--- src/rtl/delay_bank_pkg.sv ---
// Shared types and width helpers for the multi-channel race-logic delay bank.
package delay_pkg;

  localparam int unsigned DLY_NUM_CH = 8;
  localparam int unsigned DLY_GAMMA  = 16;
  localparam int unsigned DLY_MAX_PW = 8;

  // clog2 that never returns 0, so single-value fields still get one bit
  function automatic int unsigned dly_clog2(input int unsigned v);
    return (v <= 1) ? 1 : $clog2(v);
  endfunction

  localparam int unsigned DLY_DW  = dly_clog2(DLY_GAMMA);
  localparam int unsigned DLY_PWW = dly_clog2(DLY_MAX_PW + 1);
  localparam int unsigned DLY_CW  = dly_clog2(DLY_NUM_CH);

  typedef enum logic {
    DLY_RISING = 1'b0,
    DLY_PULSE  = 1'b1
  } dly_mode_e;

  typedef struct packed {
    logic [DLY_CW-1:0] ch;
    logic [DLY_DW-1:0] delay;
  } dly_cfg_req_t;

endpackage

--- src/rtl/delay_bank_ch.sv ---
// One delay channel: spike counter, latched spike, active/pending delay and output window compare.
module delay_bank_ch
  import delay_pkg::*;
#(
  parameter int unsigned GAMMA_CYCLE_WIDTH = 16,
  parameter int unsigned DW                = 4,
  parameter int unsigned PWW               = 4
) (
  input  logic           aclk,
  input  logic           grst,
  input  logic           spike_i,
  input  logic           gamma_last_i,
  input  dly_mode_e      mode_i,
  input  logic [PWW-1:0] pw_i,
  input  logic           wr_en_i,
  input  logic [DW-1:0]  wr_delay_i,
  output logic           pend_o,
  output logic           spike_o
);

  localparam logic [DW:0] CNT_MAX = (DW+1)'(GAMMA_CYCLE_WIDTH);

  logic [DW:0]   cnt_q, cnt_d;
  logic          spiked_q, spiked_d;
  logic [DW-1:0] active_q, active_d;
  logic [DW-1:0] pending_q, pending_d;
  logic          pflag_q, pflag_d;
  logic          spiked, advance;
  logic [DW:0]   win_lo, win_hi;

  always_comb begin
    spiked  = spike_i | spiked_q;
    advance = (mode_i == DLY_PULSE) ? spiked : spike_i;
    win_lo  = {1'b0, active_q};
    win_hi  = win_lo + (DW+1)'(pw_i);

    if (mode_i == DLY_PULSE) spike_o = spiked && (cnt_q >= win_lo) && (cnt_q < win_hi);
    else                     spike_o = spike_i && (cnt_q >= win_lo);

    cnt_d     = cnt_q;
    spiked_d  = spiked_q | (spike_i && (mode_i == DLY_PULSE));
    active_d  = active_q;
    pending_d = pending_q;
    pflag_d   = pflag_q;
    if (advance && (cnt_q != CNT_MAX)) cnt_d = cnt_q + 1'b1;

    // A write landing in the last cycle bypasses pending and goes straight to active
    if (gamma_last_i) begin
      cnt_d    = '0;
      spiked_d = 1'b0;
      pflag_d  = 1'b0;
      if (wr_en_i)      active_d = wr_delay_i;
      else if (pflag_q) active_d = pending_q;
    end else if (wr_en_i) begin
      pending_d = wr_delay_i;
      pflag_d   = 1'b1;
    end
  end

  always_ff @(posedge aclk or posedge grst) begin
    if (grst) begin
      cnt_q     <= '0;
      spiked_q  <= 1'b0;
      active_q  <= '0;
      pending_q <= '0;
      pflag_q   <= 1'b0;
    end else begin
      cnt_q     <= cnt_d;
      spiked_q  <= spiked_d;
      active_q  <= active_d;
      pending_q <= pending_d;
      pflag_q   <= pflag_d;
    end
  end

  assign pend_o = pflag_q;

endmodule

--- src/rtl/delay_bank.sv ---
// Multi-channel temporal delay bank; mode, pulse width and delays change only at gamma-cycle boundaries.
module delay_bank
  import delay_pkg::*;
#(
  parameter int unsigned NUM_CH            = DLY_NUM_CH,
  parameter int unsigned GAMMA_CYCLE_WIDTH = DLY_GAMMA,
  parameter int unsigned MAX_PULSE_WIDTH   = DLY_MAX_PW,
  localparam int unsigned DW  = dly_clog2(GAMMA_CYCLE_WIDTH),
  localparam int unsigned PWW = dly_clog2(MAX_PULSE_WIDTH + 1),
  localparam int unsigned CW  = dly_clog2(NUM_CH)
) (
  input  logic              aclk,
  input  logic              grst,
  input  logic [NUM_CH-1:0] in_i,
  output logic [NUM_CH-1:0] out_o,
  input  logic              mode_i,
  input  logic [PWW-1:0]    pulse_width_i,
  input  logic              cfg_valid_i,
  output logic              cfg_ready_o,
  input  logic [CW-1:0]     cfg_ch_i,
  input  logic [DW-1:0]     cfg_delay_i,
  output logic              gamma_start_o
);

  logic [DW-1:0]     gcnt_q, gcnt_d;
  dly_mode_e         mode_q, mode_d;
  logic [PWW-1:0]    pw_q, pw_d;
  logic              gamma_last;
  dly_cfg_req_t      cfg_req;
  logic              ch_ready, accept;
  logic [NUM_CH-1:0] pend_flag, wr_en, out_raw;

  assign cfg_req = '{ch: cfg_ch_i, delay: cfg_delay_i};

  // Out-of-range channels stay ready so their writes are silently dropped
  always_comb begin
    ch_ready = 1'b1;
    for (int i = 0; i < NUM_CH; i++) begin
      if (int'(cfg_req.ch) == i) ch_ready = !pend_flag[i];
    end
    accept = cfg_valid_i && ch_ready;
    for (int i = 0; i < NUM_CH; i++) begin
      wr_en[i] = accept && (int'(cfg_req.ch) == i);
    end
  end

  always_comb begin
    gamma_last = (gcnt_q == DW'(GAMMA_CYCLE_WIDTH - 1));
    gcnt_d     = gamma_last ? '0 : gcnt_q + 1'b1;
    mode_d     = gamma_last ? dly_mode_e'(mode_i) : mode_q;
    pw_d       = gamma_last ? pulse_width_i : pw_q;
  end

  always_ff @(posedge aclk or posedge grst) begin
    if (grst) begin
      gcnt_q <= '0;
      mode_q <= DLY_RISING;
      pw_q   <= PWW'(MAX_PULSE_WIDTH);
    end else begin
      gcnt_q <= gcnt_d;
      mode_q <= mode_d;
      pw_q   <= pw_d;
    end
  end

  for (genvar i = 0; i < NUM_CH; i++) begin : g_ch
    delay_bank_ch #(
      .GAMMA_CYCLE_WIDTH(GAMMA_CYCLE_WIDTH),
      .DW               (DW),
      .PWW              (PWW)
    ) u_ch (
      .aclk        (aclk),
      .grst        (grst),
      .spike_i     (in_i[i]),
      .gamma_last_i(gamma_last),
      .mode_i      (mode_q),
      .pw_i        (pw_q),
      .wr_en_i     (wr_en[i]),
      .wr_delay_i  (cfg_req.delay),
      .pend_o      (pend_flag[i]),
      .spike_o     (out_raw[i])
    );
  end

  assign out_o         = grst ? '0 : out_raw;
  assign cfg_ready_o   = !grst && ch_ready;
  assign gamma_start_o = !grst && (gcnt_q == '0);

endmodule
--- config.mk ---
export PLATFORM = asap7
export DESIGN_NAME = delay_bank
export DESIGN_NICKNAME = d
export VERILOG_FILES = /design/src/rtl/delay_bank_pkg.sv /design/src/rtl/delay_bank_ch.sv /design/src/rtl/delay_bank.sv
export SDC_FILE = /design/constraint.sdc
export NUM_CORES = 1
export LEC_CHECK = 0
export BUFFER_PORTS_ARGS = -buffer_cell BUFx4_ASAP7_75t_R
export CAP_MARGIN = 30
export CORE_UTILIZATION = 55
export CORNER = BC
export CTS_CLUSTER_DIAMETER = 15
export DETAILED_ROUTE_END_ITERATION = 7
export PLACE_DENSITY = 0.74
export RECOVER_POWER = 100
export SLEW_MARGIN = 30
export SYNTH_ARGS = -nofsm -noshare
export SYNTH_HDL_FRONTEND = slang
export SYNTH_HIERARCHICAL = 1
export SYNTH_MINIMUM_KEEP_SIZE = 0
export SYNTH_SLANG_ARGS = --single-unit
--- constraint.sdc ---
# times in ps, capacitances in fF
create_clock -name aclk -period 970 [get_ports aclk]
set_input_delay 145.5 -clock aclk [delete_from_list [all_inputs] [get_ports aclk]]
set_output_delay 145.5 -clock aclk [all_outputs]
set_load 3 [all_outputs]
--- asap7_excerpts/config.mk ---
# Excerpt of asap7/config.mk
# The design's config.mk overrides what is set with ?=.
export DONT_USE_CELLS          = *x1p*_ASAP7* *xp*_ASAP7*
export DONT_USE_CELLS          += SDF* ICG*
export PLACE_DENSITY ?= 0.60
export MIN_ROUTING_LAYER       ?= M2
export MIN_CLK_ROUTING_LAYER   ?= M4
export MAX_ROUTING_LAYER       ?= M7
--- asap7_excerpts/tech.lef ---
# Excerpt of asap7/lef/asap7_tech_1x_201209.lef
LAYER M1
  TYPE ROUTING ;
  DIRECTION VERTICAL ;
  PITCH 0.036 ;
  WIDTH 0.018 ;
END M1
LAYER M2
  TYPE ROUTING ;
  DIRECTION HORIZONTAL ;
  WIDTH 0.018 ;
  PITCH 0.045 0.036 ;
END M2
LAYER M3
  TYPE ROUTING ;
  DIRECTION VERTICAL ;
  PITCH 0.036 ;
  WIDTH 0.018 ;
END M3
LAYER M4
  TYPE ROUTING ;
  DIRECTION HORIZONTAL ;
  PITCH 0.048 ;
  WIDTH 0.024 ;
END M4
LAYER M5
  TYPE ROUTING ;
  DIRECTION VERTICAL ;
  PITCH 0.048 ;
  WIDTH 0.024 ;
END M5
LAYER M6
  TYPE ROUTING ;
  DIRECTION HORIZONTAL ;
  PITCH 0.064 ;
  WIDTH 0.032 ;
END M6
LAYER M7
  TYPE ROUTING ;
  DIRECTION VERTICAL ;
  PITCH 0.064 ;
  WIDTH 0.032 ;
  TYPE ROUTING ;
  DIRECTION VERTICAL ;
END M7
# Excerpt of asap7/lef/asap7sc7p5t_28_R_1x_220121a.lef
SITE asap7sc7p5t
  CLASS CORE ;
  SIZE 0.054 BY 0.270 ;
END asap7sc7p5t
--- asap7_excerpts/setRC.tcl ---
# Excerpt of asap7/setRC.tcl
# Resistance in kohm and capacitance in fF, per um of wire. Final timing uses extracted values instead.
set_layer_rc -layer M2 -resistance 4.62311E-02 -capacitance 1.84542E-01
set_layer_rc -layer M3 -resistance 3.63251E-02 -capacitance 1.53955E-01
set_layer_rc -layer M4 -resistance 2.03083E-02 -capacitance 1.89434E-01
set_layer_rc -layer M5 -resistance 1.93005E-02 -capacitance 1.71593E-01
set_layer_rc -layer M6 -resistance 1.18619E-02 -capacitance 1.76146E-01
set_layer_rc -layer M7 -resistance 1.25311E-02 -capacitance 1.47030E-01
set_wire_rc -signal -resistance 3.23151E-02 -capacitance 1.73323E-01
set_wire_rc -clock -resistance 5.13971E-02 -capacitance 1.44549E-01
--- asap7_excerpts/cells.lib ---
/* An excerpt, not the whole library; the values are those that the flow read. It holds, for a
   selection of cell families, the type with the most total area after synthesis of run 1. It also
   covers part of the worst setup path after layout of run 1. Delay tables are given for some arcs
   of that path, cut to the rows and columns near its slews and loads. Where several tables fit an
   arc's edges, the slowest sets its delay; tables that set no delay on this path are left out. All
   files have the units and conditions of the first. Everything else is left out. */
/* asap7/lib/NLDM/asap7sc7p5t_AO_RVT_FF_nldm_211120.lib.gz */
library (asap7sc7p5t_AO_RVT_FF_nldm_211120) {
  delay_model : table_lookup;
  capacitive_load_unit (1,ff);
  leakage_power_unit : "1pW";
  time_unit : "1ps";
  voltage_unit : "1V";
  nom_temperature : 0;
  nom_voltage : 0.77;
  operating_conditions (PVT_0P77V_0C) {
    process : 1;
    temperature : 0;
    voltage : 0.77;
  }
  lu_table_template (delay_template_7x7_x1) {
    variable_1 : input_net_transition;
    variable_2 : total_output_net_capacitance;
  }
  cell (AO221x1_ASAP7_75t_R) {
    area : 0.1458;
    pin (Y) {
      direction : output;
      function : "(A1 * A2) + (B1 * B2) + (C)";
      timing () {
        related_pin : "C";
        timing_sense : positive_unate;
        timing_type : combinational;
        when : "(A1 * !A2 * B1 * !B2)";
        cell_fall (delay_template_7x7_x1) {
          index_1 ("5, 10, 20");
          index_2 ("0.72, 1.44");
          values ( \
            "20.9785, 23.5442", \
            "22.1031, 24.6781", \
            "24.3661, 26.9338" \
          );
        }
      }
    }
    pin (A1) {
      direction : input;
      capacitance : 0.524398;
    }
    pin (A2) {
      direction : input;
      capacitance : 0.490212;
    }
    pin (B1) {
      direction : input;
      capacitance : 0.570435;
    }
    pin (B2) {
      direction : input;
      capacitance : 0.537586;
    }
    pin (C) {
      direction : input;
      capacitance : 0.534412;
    }
  }
}
/* asap7/lib/NLDM/asap7sc7p5t_INVBUF_RVT_FF_nldm_220122.lib.gz */
library (asap7sc7p5t_INVBUF_RVT_FF_nldm_211120) {
  lu_table_template (delay_template_7x7_x1) {
    variable_1 : input_net_transition;
    variable_2 : total_output_net_capacitance;
  }
  cell (INVx1_ASAP7_75t_R) {
    area : 0.04374;
    leakage_power () {
      value : 32.6162;
    }
    pin (Y) {
      direction : output;
      function : "!A";
      timing () {
        related_pin : "A";
        timing_sense : negative_unate;
        timing_type : combinational;
        cell_rise (delay_template_7x7_x1) {
          index_1 ("10, 20, 40");
          index_2 ("23.04, 46.08");
          values ( \
            "65.3812, 125.717", \
            "68.7532, 129.057", \
            "76.0423, 136.01" \
          );
        }
      }
    }
    pin (A) {
      direction : input;
      capacitance : 0.683716;
    }
  }
}
/* asap7/lib/NLDM/asap7sc7p5t_OA_RVT_FF_nldm_211120.lib.gz */
library (asap7sc7p5t_OA_RVT_FF_nldm_211120) {
  cell (OA21x2_ASAP7_75t_R) {
    area : 0.10206;
    leakage_power () {
      value : 118.393;
    }
    pin (Y) {
      direction : output;
      function : "(A1 * B) + (A2 * B)";
    }
    pin (A1) {
      direction : input;
      capacitance : 0.618357;
    }
    pin (A2) {
      direction : input;
      capacitance : 0.64849;
    }
    pin (B) {
      direction : input;
      capacitance : 0.636321;
    }
  }
}
/* asap7/lib/NLDM/asap7sc7p5t_SIMPLE_RVT_FF_nldm_211120.lib.gz */
library (asap7sc7p5t_SIMPLE_RVT_FF_nldm_250407) {
  lu_table_template (delay_template_7x7) {
    variable_1 : input_net_transition;
    variable_2 : total_output_net_capacitance;
  }
  cell (AND2x2_ASAP7_75t_R) {
    area : 0.08748;
    pin (Y) {
      direction : output;
      function : "(A * B)";
      timing () {
        related_pin : "B";
        timing_sense : positive_unate;
        timing_type : combinational;
        cell_rise (delay_template_7x7) {
          index_1 ("20, 40");
          index_2 ("1.44, 2.88");
          values ( \
            "18.674, 21.1732", \
            "22.2, 24.7497" \
          );
        }
      }
    }
    pin (A) {
      direction : input;
      capacitance : 0.565527;
    }
    pin (B) {
      direction : input;
      capacitance : 0.577011;
    }
  }
  cell (FAx1_ASAP7_75t_R) {
    area : 0.20412;
    pin (CON) {
      direction : output;
      function : "(!A * !B) + (!A * !CI) + (!B * !CI)";
      timing () {
        related_pin : "CI";
        timing_sense : negative_unate;
        timing_type : combinational;
        when : "(!A * B)";
        cell_rise (delay_template_7x7) {
          index_1 ("20, 40, 80");
          index_2 ("1.44, 2.88, 5.76");
          values ( \
            "21.8717, 29.5052, 44.5427", \
            "27.7676, 35.8551, 50.8996", \
            "36.0523, 46.5197, 63.7903" \
          );
        }
      }
    }
    pin (SN) {
      direction : output;
      function : "(A * B * !CI) + (A * !B * CI) + (!A * B * CI) + (!A * !B * !CI)";
    }
    pin (A) {
      direction : input;
      capacitance : 2.04328;
    }
    pin (B) {
      direction : input;
      capacitance : 2.24198;
    }
    pin (CI) {
      direction : input;
      capacitance : 1.65129;
    }
  }
  cell (MAJx2_ASAP7_75t_R) {
    area : 0.13122;
    cell_leakage_power : 132.383;
    leakage_power () {
      value : 132.383;
    }
    pin (Y) {
      direction : output;
      function : "(A * B) + (A * C) + (B * C)";
    }
    pin (A) {
      direction : input;
      capacitance : 0.660089;
    }
    pin (B) {
      direction : input;
      capacitance : 1.2507;
    }
    pin (C) {
      direction : input;
      capacitance : 1.07706;
    }
  }
  cell (NAND2x1_ASAP7_75t_R) {
    area : 0.08748;
    pin (Y) {
      direction : output;
      function : "(!A) + (!B)";
      timing () {
        related_pin : "B";
        timing_sense : negative_unate;
        timing_type : combinational;
        cell_fall (delay_template_7x7) {
          index_1 ("160, 320");
          index_2 ("0.72, 1.44, 2.88");
          values ( \
            "11.2839, 16.9624, 26.0131", \
            "10.0819, 17.6799, 29.8127" \
          );
        }
      }
    }
    pin (A) {
      direction : input;
      capacitance : 1.07898;
    }
    pin (B) {
      direction : input;
      capacitance : 1.08055;
    }
  }
}
/* asap7/lib/NLDM/asap7sc7p5t_SEQ_RVT_FF_nldm_220123.lib */
library (asap7sc7p5t_SEQ_RVT_FF_nldm_220123) {
  lu_table_template (delay_template_7x7) {
    variable_1 : input_net_transition;
    variable_2 : total_output_net_capacitance;
  }
  cell (DFFASRHQNx1_ASAP7_75t_R) {
    area : 0.37908;
    leakage_power () {
      value : 190.671;
    }
    pin (QN) {
      direction : output;
      function : "IQN";
      timing () {
        related_pin : "CLK";
        timing_sense : non_unate;
        timing_type : rising_edge;
        cell_fall (delay_template_7x7) {
          index_1 ("10, 20");
          index_2 ("0.72, 1.44, 2.88");
          values ( \
            "38.0546, 41.9779, 48.2945", \
            "40.8568, 44.7739, 51.0991" \
          );
        }
      }
    }
    pin (CLK) {
      direction : input;
      capacitance : 0.503152;
    }
    pin (D) {
      direction : input;
      capacitance : 0.623429;
    }
    pin (RESETN) {
      direction : input;
      capacitance : 0.802909;
    }
    pin (SETN) {
      direction : input;
      capacitance : 1.16446;
    }
    ff (IQN,IQNN) {
      clear : "!SETN";
      clocked_on : "CLK";
      next_state : "!D";
      preset : "!RESETN";
    }
  }
}
The excerpt's cells in the synthesized netlist of run 1

Cells by type:

| library cell                  | count | total area (sq um) |
|---|---|---|
| DFFASRHQNx1                   | 129   | 48.901 |
| INVx1                         | 166   | 7.261 |
| OA21x2                        | 62    | 6.328 |
| MAJx2                         | 40    | 5.249 |
| NAND2x1                       | 59    | 5.161 |
| AND2x2                        | 43    | 3.762 |
| FAx1                          | 16    | 3.266 |
| AO221x1                       | 16    | 2.333 |
| types not in the excerpt (27) | 346   | 40.153 |
| all cells                     | 877   | 122.414 |

Worst setup path after layout of run 1, arc by arc

Extracted parasitics: loads include the wires, and delays are computed at the effective capacitance, not at the whole load.

Path type: reg2out
Clock arrival at the launching flip-flop: 60.5 ps

Arc by arc:

| library cell | arc       | edges        | wire delay to the input (ps) | slew at the input (ps) | load capacitance (fF) | arc delay (ps) | arrival at the output (ps) |
|---|---|---|---|---|---|---|---|
| DFFASRHQNx1  | CLK to QN | rise to fall | 0.0                          | 10.4                   | 0.86                  | 38.9           | 99.4 |
| INVx1        | A to Y    | fall to rise | 0.1                          | 15.0                   | 27.97                 | 77.3           | 176.8 |
| NAND2x1      | B to Y    | rise to fall | 4.9                          | 178.6                  | 1.78                  | 19.2           | 200.9 |
| FAx1         | CI to CON | fall to rise | 0.1                          | 35.3                   | 2.40                  | 31.7           | 232.7 |
| FAx1         | CI to SN  | rise to fall | 0.1                          | 45.7                   | 2.13                  | 55.6           | 288.4 |
| MAJx2        | B to Y    | fall to fall | 0.2                          | 60.8                   | 0.58                  | 32.5           | 321.1 |
| OA211x2      | C to Y    | fall to fall | 0.1                          | 7.8                    | 0.60                  | 26.3           | 347.5 |
| AO221x1      | C to Y    | fall to fall | 0.0                          | 9.0                    | 1.07                  | 23.1           | 370.6 |
| AOI211x1     | A2 to Y   | fall to rise | 0.1                          | 10.5                   | 0.75                  | 10.6           | 381.3 |
| AND2x2       | B to Y    | rise to rise | 0.1                          | 21.1                   | 0.79                  | 17.7           | 399.1 |
| BUFx4        | A to Y    | rise to rise | 0.1                          | 9.0                    | 3.20                  | 19.4           | 418.5 |

Data arrival time: 418.9 ps
Required time: 824.5 ps
Slack: 405.6 ps

==> qor.csv, run 1 <==
stage,metric,value,unit
status,run status,"finished, final reports clean",
floorplanning,Core ar.,216.5,sq um
synth,Main synth FF type,DFFASRHQNx1,
routing,drt total wl,2149,microns
pwr,P_leak,0.06988,uW
placement,gpl congestion,0.5369,
cells_and_area,area of the multi-input gates,62.01,sq um
worst_setup_path,crit path max fanout,17,
cells_and_area,# diodes,0,
timing,maximum clock rate,1.772,GHz
floorplanning,die area,286.2,sq um
placement,hpwl dp,1482,microns
synth,synthesized cell area,122.4,sq um
routing,final antenna-violating net count,0,
synth,Ys Warns,40,
global_routing,first-pass GRT wire length,3537,microns
cells_and_area,share of layout cells above drive strength 1,25.78,%
clocking,clock latency on the worst-skew pair,62,ps
floorplanning,starting density of the core,56.54,%
routing,DR vias/cell,7.078,
routing,drt pass-1 iters,4,
pwr,P per Cell Area,5365,nW/um^2
clocking,Clock Path Buffers,2,
routing,mean routed wirelength per cell,1.898,microns
timing,RSZ-0062 raised after global routing,false,
routing,DR DRC count,0,
pwr,worst vdd ir,2143,uV
placement,port bufs,32,
routing,vias post-DR,8012,
cells_and_area,fin nets,1052,
clocking,clk root buf,BUFx4,
timing,final setup fails,0,
worst_setup_path,crit start category,register,
timing,setup ws final,405.6,ps
clocking,CTS tree,done,
clocking,clock slew at reported path FFs,12,ps
timing,Worst-Margin Slew,211.4,ps
floorplanning,Core Rows,54,
synth,ys async rst share,100.0,%
timing,slew margin rel.,33.93,%
clocking,Clock Sinks,129,
clocking,post-CTS setup buffers,0,
timing,Final Cycle Share,58.19,%
synth,Syn Area/Cell,0.1396,sq um
timing,Setup TNS,0,ps
cells_and_area,"Design Area, Final",135.6,sq um
cells_and_area,final core utilization,62.63,%
timing,Fin. Hold Viols,0,
global_routing,vias in the first global route,7313,
synth,"Seq/Total Area, Yosys",39.95,%
timing,clk_skew,4.163,ps
run,Max Cap Viol,0,
worst_setup_path,Setup crit end kind,output pin,
routing,Detailed Route Iter0 Violations,197,
worst_setup_path,worst setup path class,reg2out,
worst_setup_path,CP required,825,ps
cells_and_area,register area,48.90,sq um
global_routing,largest net degree at the start of global routing,30,
min_path,Hold/Removal Path Class,reg2reg,
clocking,CTS H-tree depth,4,
cells_and_area,P&R area growth vs syn,10.78,%
global_routing,all-layer global routing usage,9.524,%
timing,Final min period,564.4,ps
synth,synthesized flop and latch total,129,
floorplanning,height of the die,16.92,microns
timing,fin. max-slew vios,0,
clocking,post-CTS sizing,0,
clocking,CTS Buf Count,17,
synth,library cells used by synthesis,35,
synth,Post-Syn Instances,877,
placement,dpl ws,468.2,ps
global_routing,global route overflow,0,
floorplanning,Ports,33,
worst_setup_path,"Arr. time, crit path",419,ps
placement,Post-Place Cell Area,130.8,sq um
clocking,cts hold-fix bufs,0,
cells_and_area,fillers,1170,
floorplanning,die width,16.92,microns
==> flip-flops by register name (all words and copies together), names as in the netlist <==
signal and count:
g_ch.u_ch/pending_q 32, g_ch.u_ch/cnt_q 40, gcnt_q 4, pw_q 4, g_ch.u_ch/pend_o 8, g_ch.u_ch/spiked_q 8, g_ch.u_ch/active_q 32, mode_q 1
==> logic make-up after synthesis <==
logic type,synth area share [%]
xor+xnor,5.693
buf+inv,9.076
compound gates,24.75
flops,39.95
other cells,0.3216
simple gates,13.26
fa+ha+maj,6.956
==> layout make-up <==
class                   count  area share [%]
multi-input cells         529           45.73
flip-flops and latches    129           36.06
inverters                 175           5.731
tie cells                 129           4.161
clock buffers              22           3.139
repair buffers             32           2.387
well taps                 108           2.322
clock inverters             8          0.4731
==> worst max-delay path: stages (launching register included) <==
cell and delay, ps:
DFFASRHQNx1 39, INVx1 77, NAND2x1 19, FAx1 32
FAx1 56, MAJx2 33, OA211x2 26, AO221x1 23
AOI211x1 11, AND2x2 18, BUFx4 19
==> cell usage in the layout, fill, tap and decap left out, drive strengths merged <==
cell / netlist / layout
NOR2: 10 / 10
AO21: 42 / 42
NAND2: 59 / 59
OR5: 8 / 8
OAI21: 17 / 17
OA211: 19 / 19
BUF: 35 / 54
TIEHI: 9 / 129
AND5: 7 / 7
MAJ: 40 / 40
OR2: 1 / 1
FA: 16 / 16
DFFASRHQN: 129 / 129
AOI211: 8 / 8
AO221: 16 / 16
AOI22: 32 / 32
OA21: 62 / 62
XOR2: 10 / 10
AO22: 8 / 8
AND2: 43 / 43
AND4: 9 / 9
OAI22: 32 / 32
AOI21: 17 / 17
XNOR2: 32 / 32
AND3: 17 / 17
INV: 175 / 183
OR3: 24 / 24
==> synthesized netlist by cell type (18+ instances only) <==
cell	number	share of area, %
AND2x2	43	3.1
AO21x1	42	3.0
AOI22x1	32	3.8
BUFx2	18	1.1
DFFASRHQNx1	129	40
INVx1	166	5.9
MAJx2	40	4.3
NAND2x1	59	4.2
OA211x2	19	1.8
OA21x2	62	5.2
OAI22x1	32	3.8
OR3x1	23	1.6
XNOR2x2	24	3.1
==> path summary, 6_finish.rpt <==
| check | from | end | slack [ps] | depth (start not counted) |
|---|---|---|---|---|
| worst max-delay path | pw_q[0] | out_o[4] | 406 | 10 |
| worst min-delay path | g_ch[0].u_ch/active_q[3] | g_ch[0].u_ch/active_q[3] | 41 | 1 |
| worst max register to register | gcnt_q[0] | g_ch[6].u_ch/pending_q[0] | 584 | 6 |
| worst min register to register | g_ch[0].u_ch/active_q[3] | g_ch[0].u_ch/active_q[3] | 41 | 1 |
| max in group asynchronous | grst | pw_q[3] | 779 | 2 |
| min in group asynchronous | grst | g_ch[0].u_ch/pending_q[3] | 119 | 2 |
==> power breakdown <==
group | total [uW] | switching, uW | internal, uW
registers | 243 | 35.8 | 207
clock network | 209 | 83.0 | 126
logic | 275 | 128 | 148
==> routing by layer <==
metal  wire length, microns  track usage [%]
M5                       26            1.458
M6                        0                0
M4                      206            2.580
M7                        0                0
M3                     1117            19.84
M2                      798            22.55
==> metrics by stage <==
stage	cells	total power [uW]	hold slack, ps
floorplan	997	493.8	39.20
global placement	1102	519.1	40.73
detailed placement	1102	522.1	40.83
CTS	1132	730.0	40.78
global route	1132	751.6	42.55
finish	1132	727.5	41.39
No activity file was read; power rests on OpenSTA's default activity.
==> inputs of run 2 (changes only) <==
clock period = 557 ps   (was 970 ps; I/O delays follow)
==> run 2 against run 1 <==
  * Final area barely moved
  * Cell count increased by 0.27%
  * Combinational power is 74% higher
  * Critical path type unchanged
  * Critical endpoint is now out_o[1]
  * Die area is the same
  * Highest routed layer unchanged
==> qor.csv, run 2 (same netlist as run 1, synthesis figures left out) <==
stage,metric,value,unit
cells_and_area,register area,48.90,sq um
timing,clk_skew,4.440,ps
pwr,worst vdd ir,2818,uV
clocking,Clock Path Buffers,2,
worst_setup_path,crit start category,register,
min_path,Hold Path Cell Cnt,0,
global_routing,first-pass GRT wire length,3557,microns
status,run status,"finished, final reports clean",
cells_and_area,share of layout cells above drive strength 1,26.00,%
min_path,Hold/Removal Path Class,reg2reg,
routing,drt total wl,2179,microns
global_routing,vias in the first global route,7500,
cells_and_area,# diodes,0,
cells_and_area,most frequent cells in the layout,"167 x INVx1, 129 x DFFASRHQNx1, 129 x TIEHIx1, 62 x OA21x2, 59 x NAND2x1",
worst_setup_path,reg-to-reg startpoint,gcnt_q[0],
clocking,CTS H-tree depth,4,
cells_and_area,fin nets,1054,
placement,hpwl dp,1497,microns
routing,final antenna-violating net count,0,
global_routing,global route overflow,0,
floorplanning,Ports,33,
routing,vias post-DR,8151,
worst_setup_path,CP required,473,ps
cells_and_area,top flop regs,"g_ch.u_ch/cnt_q x40, g_ch.u_ch/active_q x32, g_ch.u_ch/pending_q x32",
placement,port bufs,32,
clocking,CTS Buf Count,17,
timing,Fin. Hold Viols,0,
worst_setup_path,Setup crit end,out_o[1],
worst_setup_path,"Arr. time, crit path",417,ps
clocking,cts hold-fix bufs,0,
floorplanning,Core ar.,216.5,sq um
cells_and_area,Biggest register,g_ch.u_ch/cnt_q,
clocking,post-CTS sizing,0,
clocking,clock slew at reported path FFs,12,ps
placement,Post-Place Cell Area,130.9,sq um
worst_setup_path,Worst Reg-to-Reg Cells,6,
worst_setup_path,r2r setup slk,172,ps
timing,Worst-Margin Slew,213.3,ps
routing,DR DRC count,0,
timing,fin. max-slew vios,0,
worst_setup_path,critical path startpoint,pw_q[0],
timing,slew margin rel.,33.33,%
pwr,P per Cell Area,9302,nW/um^2
cells_and_area,fillers,1142,
cells_and_area,area of the multi-input gates,62.01,sq um
floorplanning,starting density of the core,56.54,%
timing,final setup fails,0,
clocking,clock latency on the worst-skew pair,64,ps
floorplanning,die width,16.92,microns
clocking,CTS tree,done,
routing,mean routed wirelength per cell,1.920,microns
placement,gpl congestion,0.5451,
floorplanning,die area,286.2,sq um
cells_and_area,max reg flops,40,
timing,RSZ-0062 raised after global routing,false,
cells_and_area,P&R area growth vs syn,10.85,%
routing,drt pass-1 iters,4,
worst_setup_path,FF-to-FF End,g_ch[6].u_ch/pending_q[0],
cells_and_area,"commonest non-fill, non-tap cell in the layout",INVx1,
worst_setup_path,crit path max fanout,11,
timing,Final Cycle Share,89.86,%
clocking,Clock Sinks,129,
run,Max Cap Viol,0,
worst_setup_path,worst setup path class,reg2out,
cells_and_area,"Design Area, Final",135.7,sq um
pwr,P_leak,0.06989,uW
clocking,clk root buf,BUFx4,
routing,DR vias/cell,7.181,
timing,Final min period,500.5,ps
floorplanning,height of the die,16.92,microns
cells_and_area,final core utilization,62.67,%
floorplanning,Core Rows,54,
global_routing,all-layer global routing usage,9.596,%
clocking,post-CTS setup buffers,0,
global_routing,largest net degree at the start of global routing,30,
routing,Detailed Route Iter0 Violations,228,
timing,Setup TNS,0,ps
worst_setup_path,Setup crit end kind,output pin,
timing,maximum clock rate,1.998,GHz
-- run 2: layer usage --
metal | up-vias | global-route usage, % | wire, microns
M1 | 3046 | - | -
M2 | 4638 | 22.85 | 823
M3 | 428 | 19.31 | 1098
M4 | 39 | 2.953 | 223
M5 | 0 | 1.886 | 34
M6 | 0 | 0 | 0
M7 | - | 0 | 0
-- run 2: critical path, stage by stage, from the launching register on --
cell and delay [ps]:
DFFASRHQNx1 38, INVx1 50, BUFx2 41, NAND2x1 13, FAx1 27, FAx1 54, MAJx2 30, OA211x2 26
AO221x1 23, AOI211x1 10, AND2x2 17, BUFx4 19
-- run 2: final cells by class --
type	count	share of cell area [%]
Inverter	175	5.727
Multi-Input combinational cell	529	45.70
Tap cell	108	2.321
Tie cell	129	4.158
Sequential cell	129	36.04
Clock inverter	11	0.7199
Clock buffer	20	2.837
Timing Repair Buffer	34	2.503
-- run 2: metrics by stage --
| stage | hold slack, ps | setup WS [ps] | total power (uW) | cells |
|---|---|---|---|---|
| finish | 41.07 | 56.45 | 1262 | 1135 |
| global route | 42.41 | 38.56 | 1303 | 1135 |
| CTS | 40.89 | 62.16 | 1266 | 1135 |
| detailed placement | 41.35 | 128.9 | 908.2 | 1104 |
| global placement | 40.63 | 134.1 | 903.2 | 1104 |
| floorplan | 39.20 | 164.7 | 859.9 | 997 |
-- run 2: how the worst min path moves through the flow --
| stage | from | endpoint | slack, ps |
|---|---|---|---|
| 4_1_cts | gcnt_q[0] | gcnt_q[0] | 41 |
| 5_1_grt | gcnt_q[0] | gcnt_q[0] | 42 |
| 2_1_floorplan | g_ch[0].u_ch/active_q[3] | g_ch[0].u_ch/active_q[3] | 39 |
| 6_report | gcnt_q[0] | gcnt_q[0] | 41 |
| 3_5_place_dp | g_ch[0].u_ch/active_q[3] | g_ch[0].u_ch/active_q[3] | 41 |
| 3_3_place_gp | g_ch[0].u_ch/active_q[3] | g_ch[0].u_ch/active_q[3] | 41 |
-- run 2: where the power goes --
| part | switching, uW | total (uW) | internal (uW) |
|---|---|---|---|
| Clock | 156 | 360 | 204 |
| Sequential | 62.6 | 424 | 361 |
| Combinational | 222 | 478 | 256 |
| Total | 440 | 1260 | 822 |
==> inputs of run 3 (changes only) <==
CORE_MARGIN = 1   (was unset)
GPL_ROUTABILITY_DRIVEN = 0   (was unset)
SYNTH_HIERARCHICAL = unset   (was 1)
SYNTH_MINIMUM_KEEP_SIZE = unset   (was 0)
==> run 3 against run 2 <==
  * Final area is 0.29% lower
  * Sequential share of layout area is 0.10 points higher
  * Worst hold slack better by 1.6 ps
  * Utilization hardly changed
  * Highest routed layer unchanged
==> qor.csv, run 3 <==
stage,metric,value,unit
floorplanning,Core ar.,215.7,sq um
global_routing,GR Util M3,19.43,%
routing,drt pass-1 iters,4,
worst_setup_path,reg-to-reg startpoint,gcnt_q[0],
cells_and_area,max reg flops,40,
synth,synth top area cells,"DFFASRHQNx1 40%, OA21x2 5.6%, AND3x1 5.3%",
timing,setup ws final,90.06,ps
synth,"Seq/Total Area, Yosys",40.34,%
cells_and_area,top flop regs,"g_ch.u_ch.cnt_q x40, g_ch.u_ch.active_q x32, g_ch.u_ch.pending_q x32",
worst_setup_path,crit path max fanout,14,
cells_and_area,Biggest register,g_ch.u_ch.cnt_q,
pwr,P per Cell Area,8493,nW/um^2
worst_setup_path,worst setup path class,reg2out,
timing,slew margin rel.,13.08,%
worst_setup_path,Setup crit end kind,output pin,
synth,post-synthesis adder-cell area fraction,6.999,%
pwr,worst vdd ir,3002,uV
floorplanning,die area,283.8,sq um
min_path,Hold/Removal Path Class,reg2reg,
pwr,P_leak,0.06768,uW
synth,top-count cell post-synth,DFFASRHQNx1,
synth,ys async rst share,100.0,%
synth,synthesized cell area,121.2,sq um
cells_and_area,share of layout cells above drive strength 1,27.11,%
clocking,CTS H-tree depth,4,
timing,Final Cycle Share,83.83,%
cells_and_area,fin cells,1126,
floorplanning,Ports,33,
routing,DR vias/cell,7.639,
clocking,Clock Path Buffers,2,
synth,Post-Syn Instances,865,
global_routing,M4 Resource Use GR,2.438,%
worst_setup_path,crit start category,register,
floorplanning,height of the die,16.85,microns
global_routing,first-pass GRT wire length,3788,microns
placement,port bufs,32,
run,Max Cap Viol,0,
worst_setup_path,CP required,473,ps
synth,XOR/XNOR Fraction of Synth Area,2.117,%
placement,hpwl dp,1602,microns
cells_and_area,final core utilization,62.72,%
floorplanning,starting density of the core,56.20,%
worst_setup_path,r2r setup slk,224,ps
timing,final setup fails,0,
worst_setup_path,critical path startpoint,pw_q[0],
cells_and_area,fin nets,1049,
synth,Yosys top cell area share,40.34,%
cells_and_area,# diodes,0,
worst_setup_path,FF-to-FF End,g_ch[0].u_ch.pending_q[2],
cells_and_area,most frequent cells in the layout,"129 x DFFASRHQNx1, 129 x TIEHIx1, 120 x INVx1, 74 x AND3x1, 66 x OA21x2",
routing,Detailed Route Iter0 Violations,246,
placement,Placed Cells,1094,
global_routing,largest net degree at the start of global routing,71,
clocking,clock latency on the worst-skew pair,64,ps
timing,maximum clock rate,2.142,GHz
clocking,Clock Sinks,129,
routing,drt total wl,2307,microns
synth,Synth top cells by count,"129 x DFFASRHQNx1, 120 x INVx1, 73 x AND3x1",
clocking,CTS tree,done,
timing,Worst-Margin Slew,278.1,ps
synth,Simple-Gate Fraction of Synth Area,22.96,%
global_routing,global route overflow,0,
routing,mean routed wirelength per cell,2.049,microns
global_routing,M2 Use GR,26.37,%
synth,post-synthesis compound-gate area fraction,19.90,%
timing,Setup TNS,0,ps
clocking,clock slew at reported path FFs,13,ps
clocking,clk root buf,BUFx4,
routing,DR DRC count,0,
cells_and_area,P&R area growth vs syn,11.60,%
pwr,"Power, Total",1149,uW
worst_setup_path,"Arr. time, crit path",383,ps
routing,vias post-DR,8601,
worst_setup_path,Setup crit end,out_o[0],
synth,cell type with the highest aggregate area in the netlist,DFFASRHQNx1,
floorplanning,Core Rows,54,
clocking,cts hold-fix bufs,0,
placement,dpl ws,160.6,ps
timing,Final min period,466.9,ps
floorplanning,die width,16.85,microns
timing,fin. max-slew vios,0,
synth,Main synth FF type,DFFASRHQNx1,
routing,final antenna-violating net count,0,
status,run status,"finished, final reports clean",
global_routing,GRT Max-Usage Layer,M2,
global_routing,all-layer global routing usage,10.20,%
clocking,CTS Buf Count,17,
timing,Fin. Hold Viols,0,
synth,Ys Warns,1,
synth,library cells used by synthesis,36,
timing,clk_skew,5.643,ps
clocking,post-CTS setup buffers,0,
worst_setup_path,Worst Reg-to-Reg Cells,6,
clocking,post-CTS sizing,0,
timing,RSZ-0062 raised after global routing,false,
synth,largest family of logic cells by synthesized area,simple AND/OR/NAND/NOR gates,
synth,synthesized flop and latch total,129,
global_routing,vias in the first global route,7562,
synth,Syn Area/Cell,0.1402,sq um
==> run 3: cell types whose count changed after synthesis, moves of 15 or more <==
cell / delta
NAND2x1: -15
OAI22x1: -27
AOI22x1: -30
NOR3x1: +17
INVx1: -46
AND3x1: +56
OR4x1: +33
XNOR2x2: -19
AO21x1: -22
BUFx2: +16
OR2x2: +25
AO32x1: +37
==> run 3: worst min path at each step <==
stage / start / to / slack [ps] / depth (start not counted)
floorplan: gcnt_q[0] / gcnt_q[0] / 43 / 0
global placement: gcnt_q[0] / gcnt_q[0] / 45 / 0
detailed placement: gcnt_q[0] / gcnt_q[0] / 46 / 0
CTS: pulse_width_i[1] / pw_q[1] / 42 / 2
global route: pulse_width_i[1] / pw_q[1] / 39 / 2
finish: gcnt_q[0] / gcnt_q[0] / 43 / 0
==> run 3: area by class of cell <==
| type | count | area [sq um] |
|---|---|---|
| clock buffer | 27 | 5.205 |
| clock inverter | 5 | 0.4228 |
| fill | 1159 | 80.42 |
| inverter | 121 | 5.307 |
| multi-input combinational | 568 | 62.90 |
| sequential | 129 | 48.90 |
| tap | 108 | 3.149 |
| tie | 129 | 5.642 |
| timing repair buffer | 39 | 3.776 |
==> run 3: cells by family (layout without fill, tap and decap cells) <==
logic type	after synthesis	after routing
buf+inv	167	192
other cells	1	129
compound gates	209	209
fa+ha+maj	53	53
xor+xnor	16	16
flops	129	129
simple gates	290	290
==> run 3: stage by stage <==
step | area [sq um] | hold WS (ps)
2_1_floorplan | 126.8 | 42.52
3_3_place_gp | 129.8 | 45.35
3_5_place_dp | 130.4 | 45.51
4_1_cts | 136.0 | 41.90
5_1_grt | 135.3 | 39.50
6_report | 135.3 | 42.71
==> run 3: critical path, cell delays in order (launching register included) <==
cell and delay (ps):
DFFASRHQNx1 66, BUFx2 41, OR2x2 23, MAJx2 21, FAx1 21, FAx1 38, INVx1 12, AO222x2 30
AO221x1 19, OA211x2 27, BUFx4 20
==> run 3: power by group <==
part	internal, uW	switching (uW)
Combinational	190	162
Clock	263	145
Sequential	329	60.3
Total	782	367
==> run 3: routing by layer <==
metal | routed length (microns) | share of wire (%)
M5 | 32 | 1.4
M7 | 0 | 0
M4 | 230 | 10
M2 | 924 | 40
M3 | 1119 | 49
M6 | 0 | 0
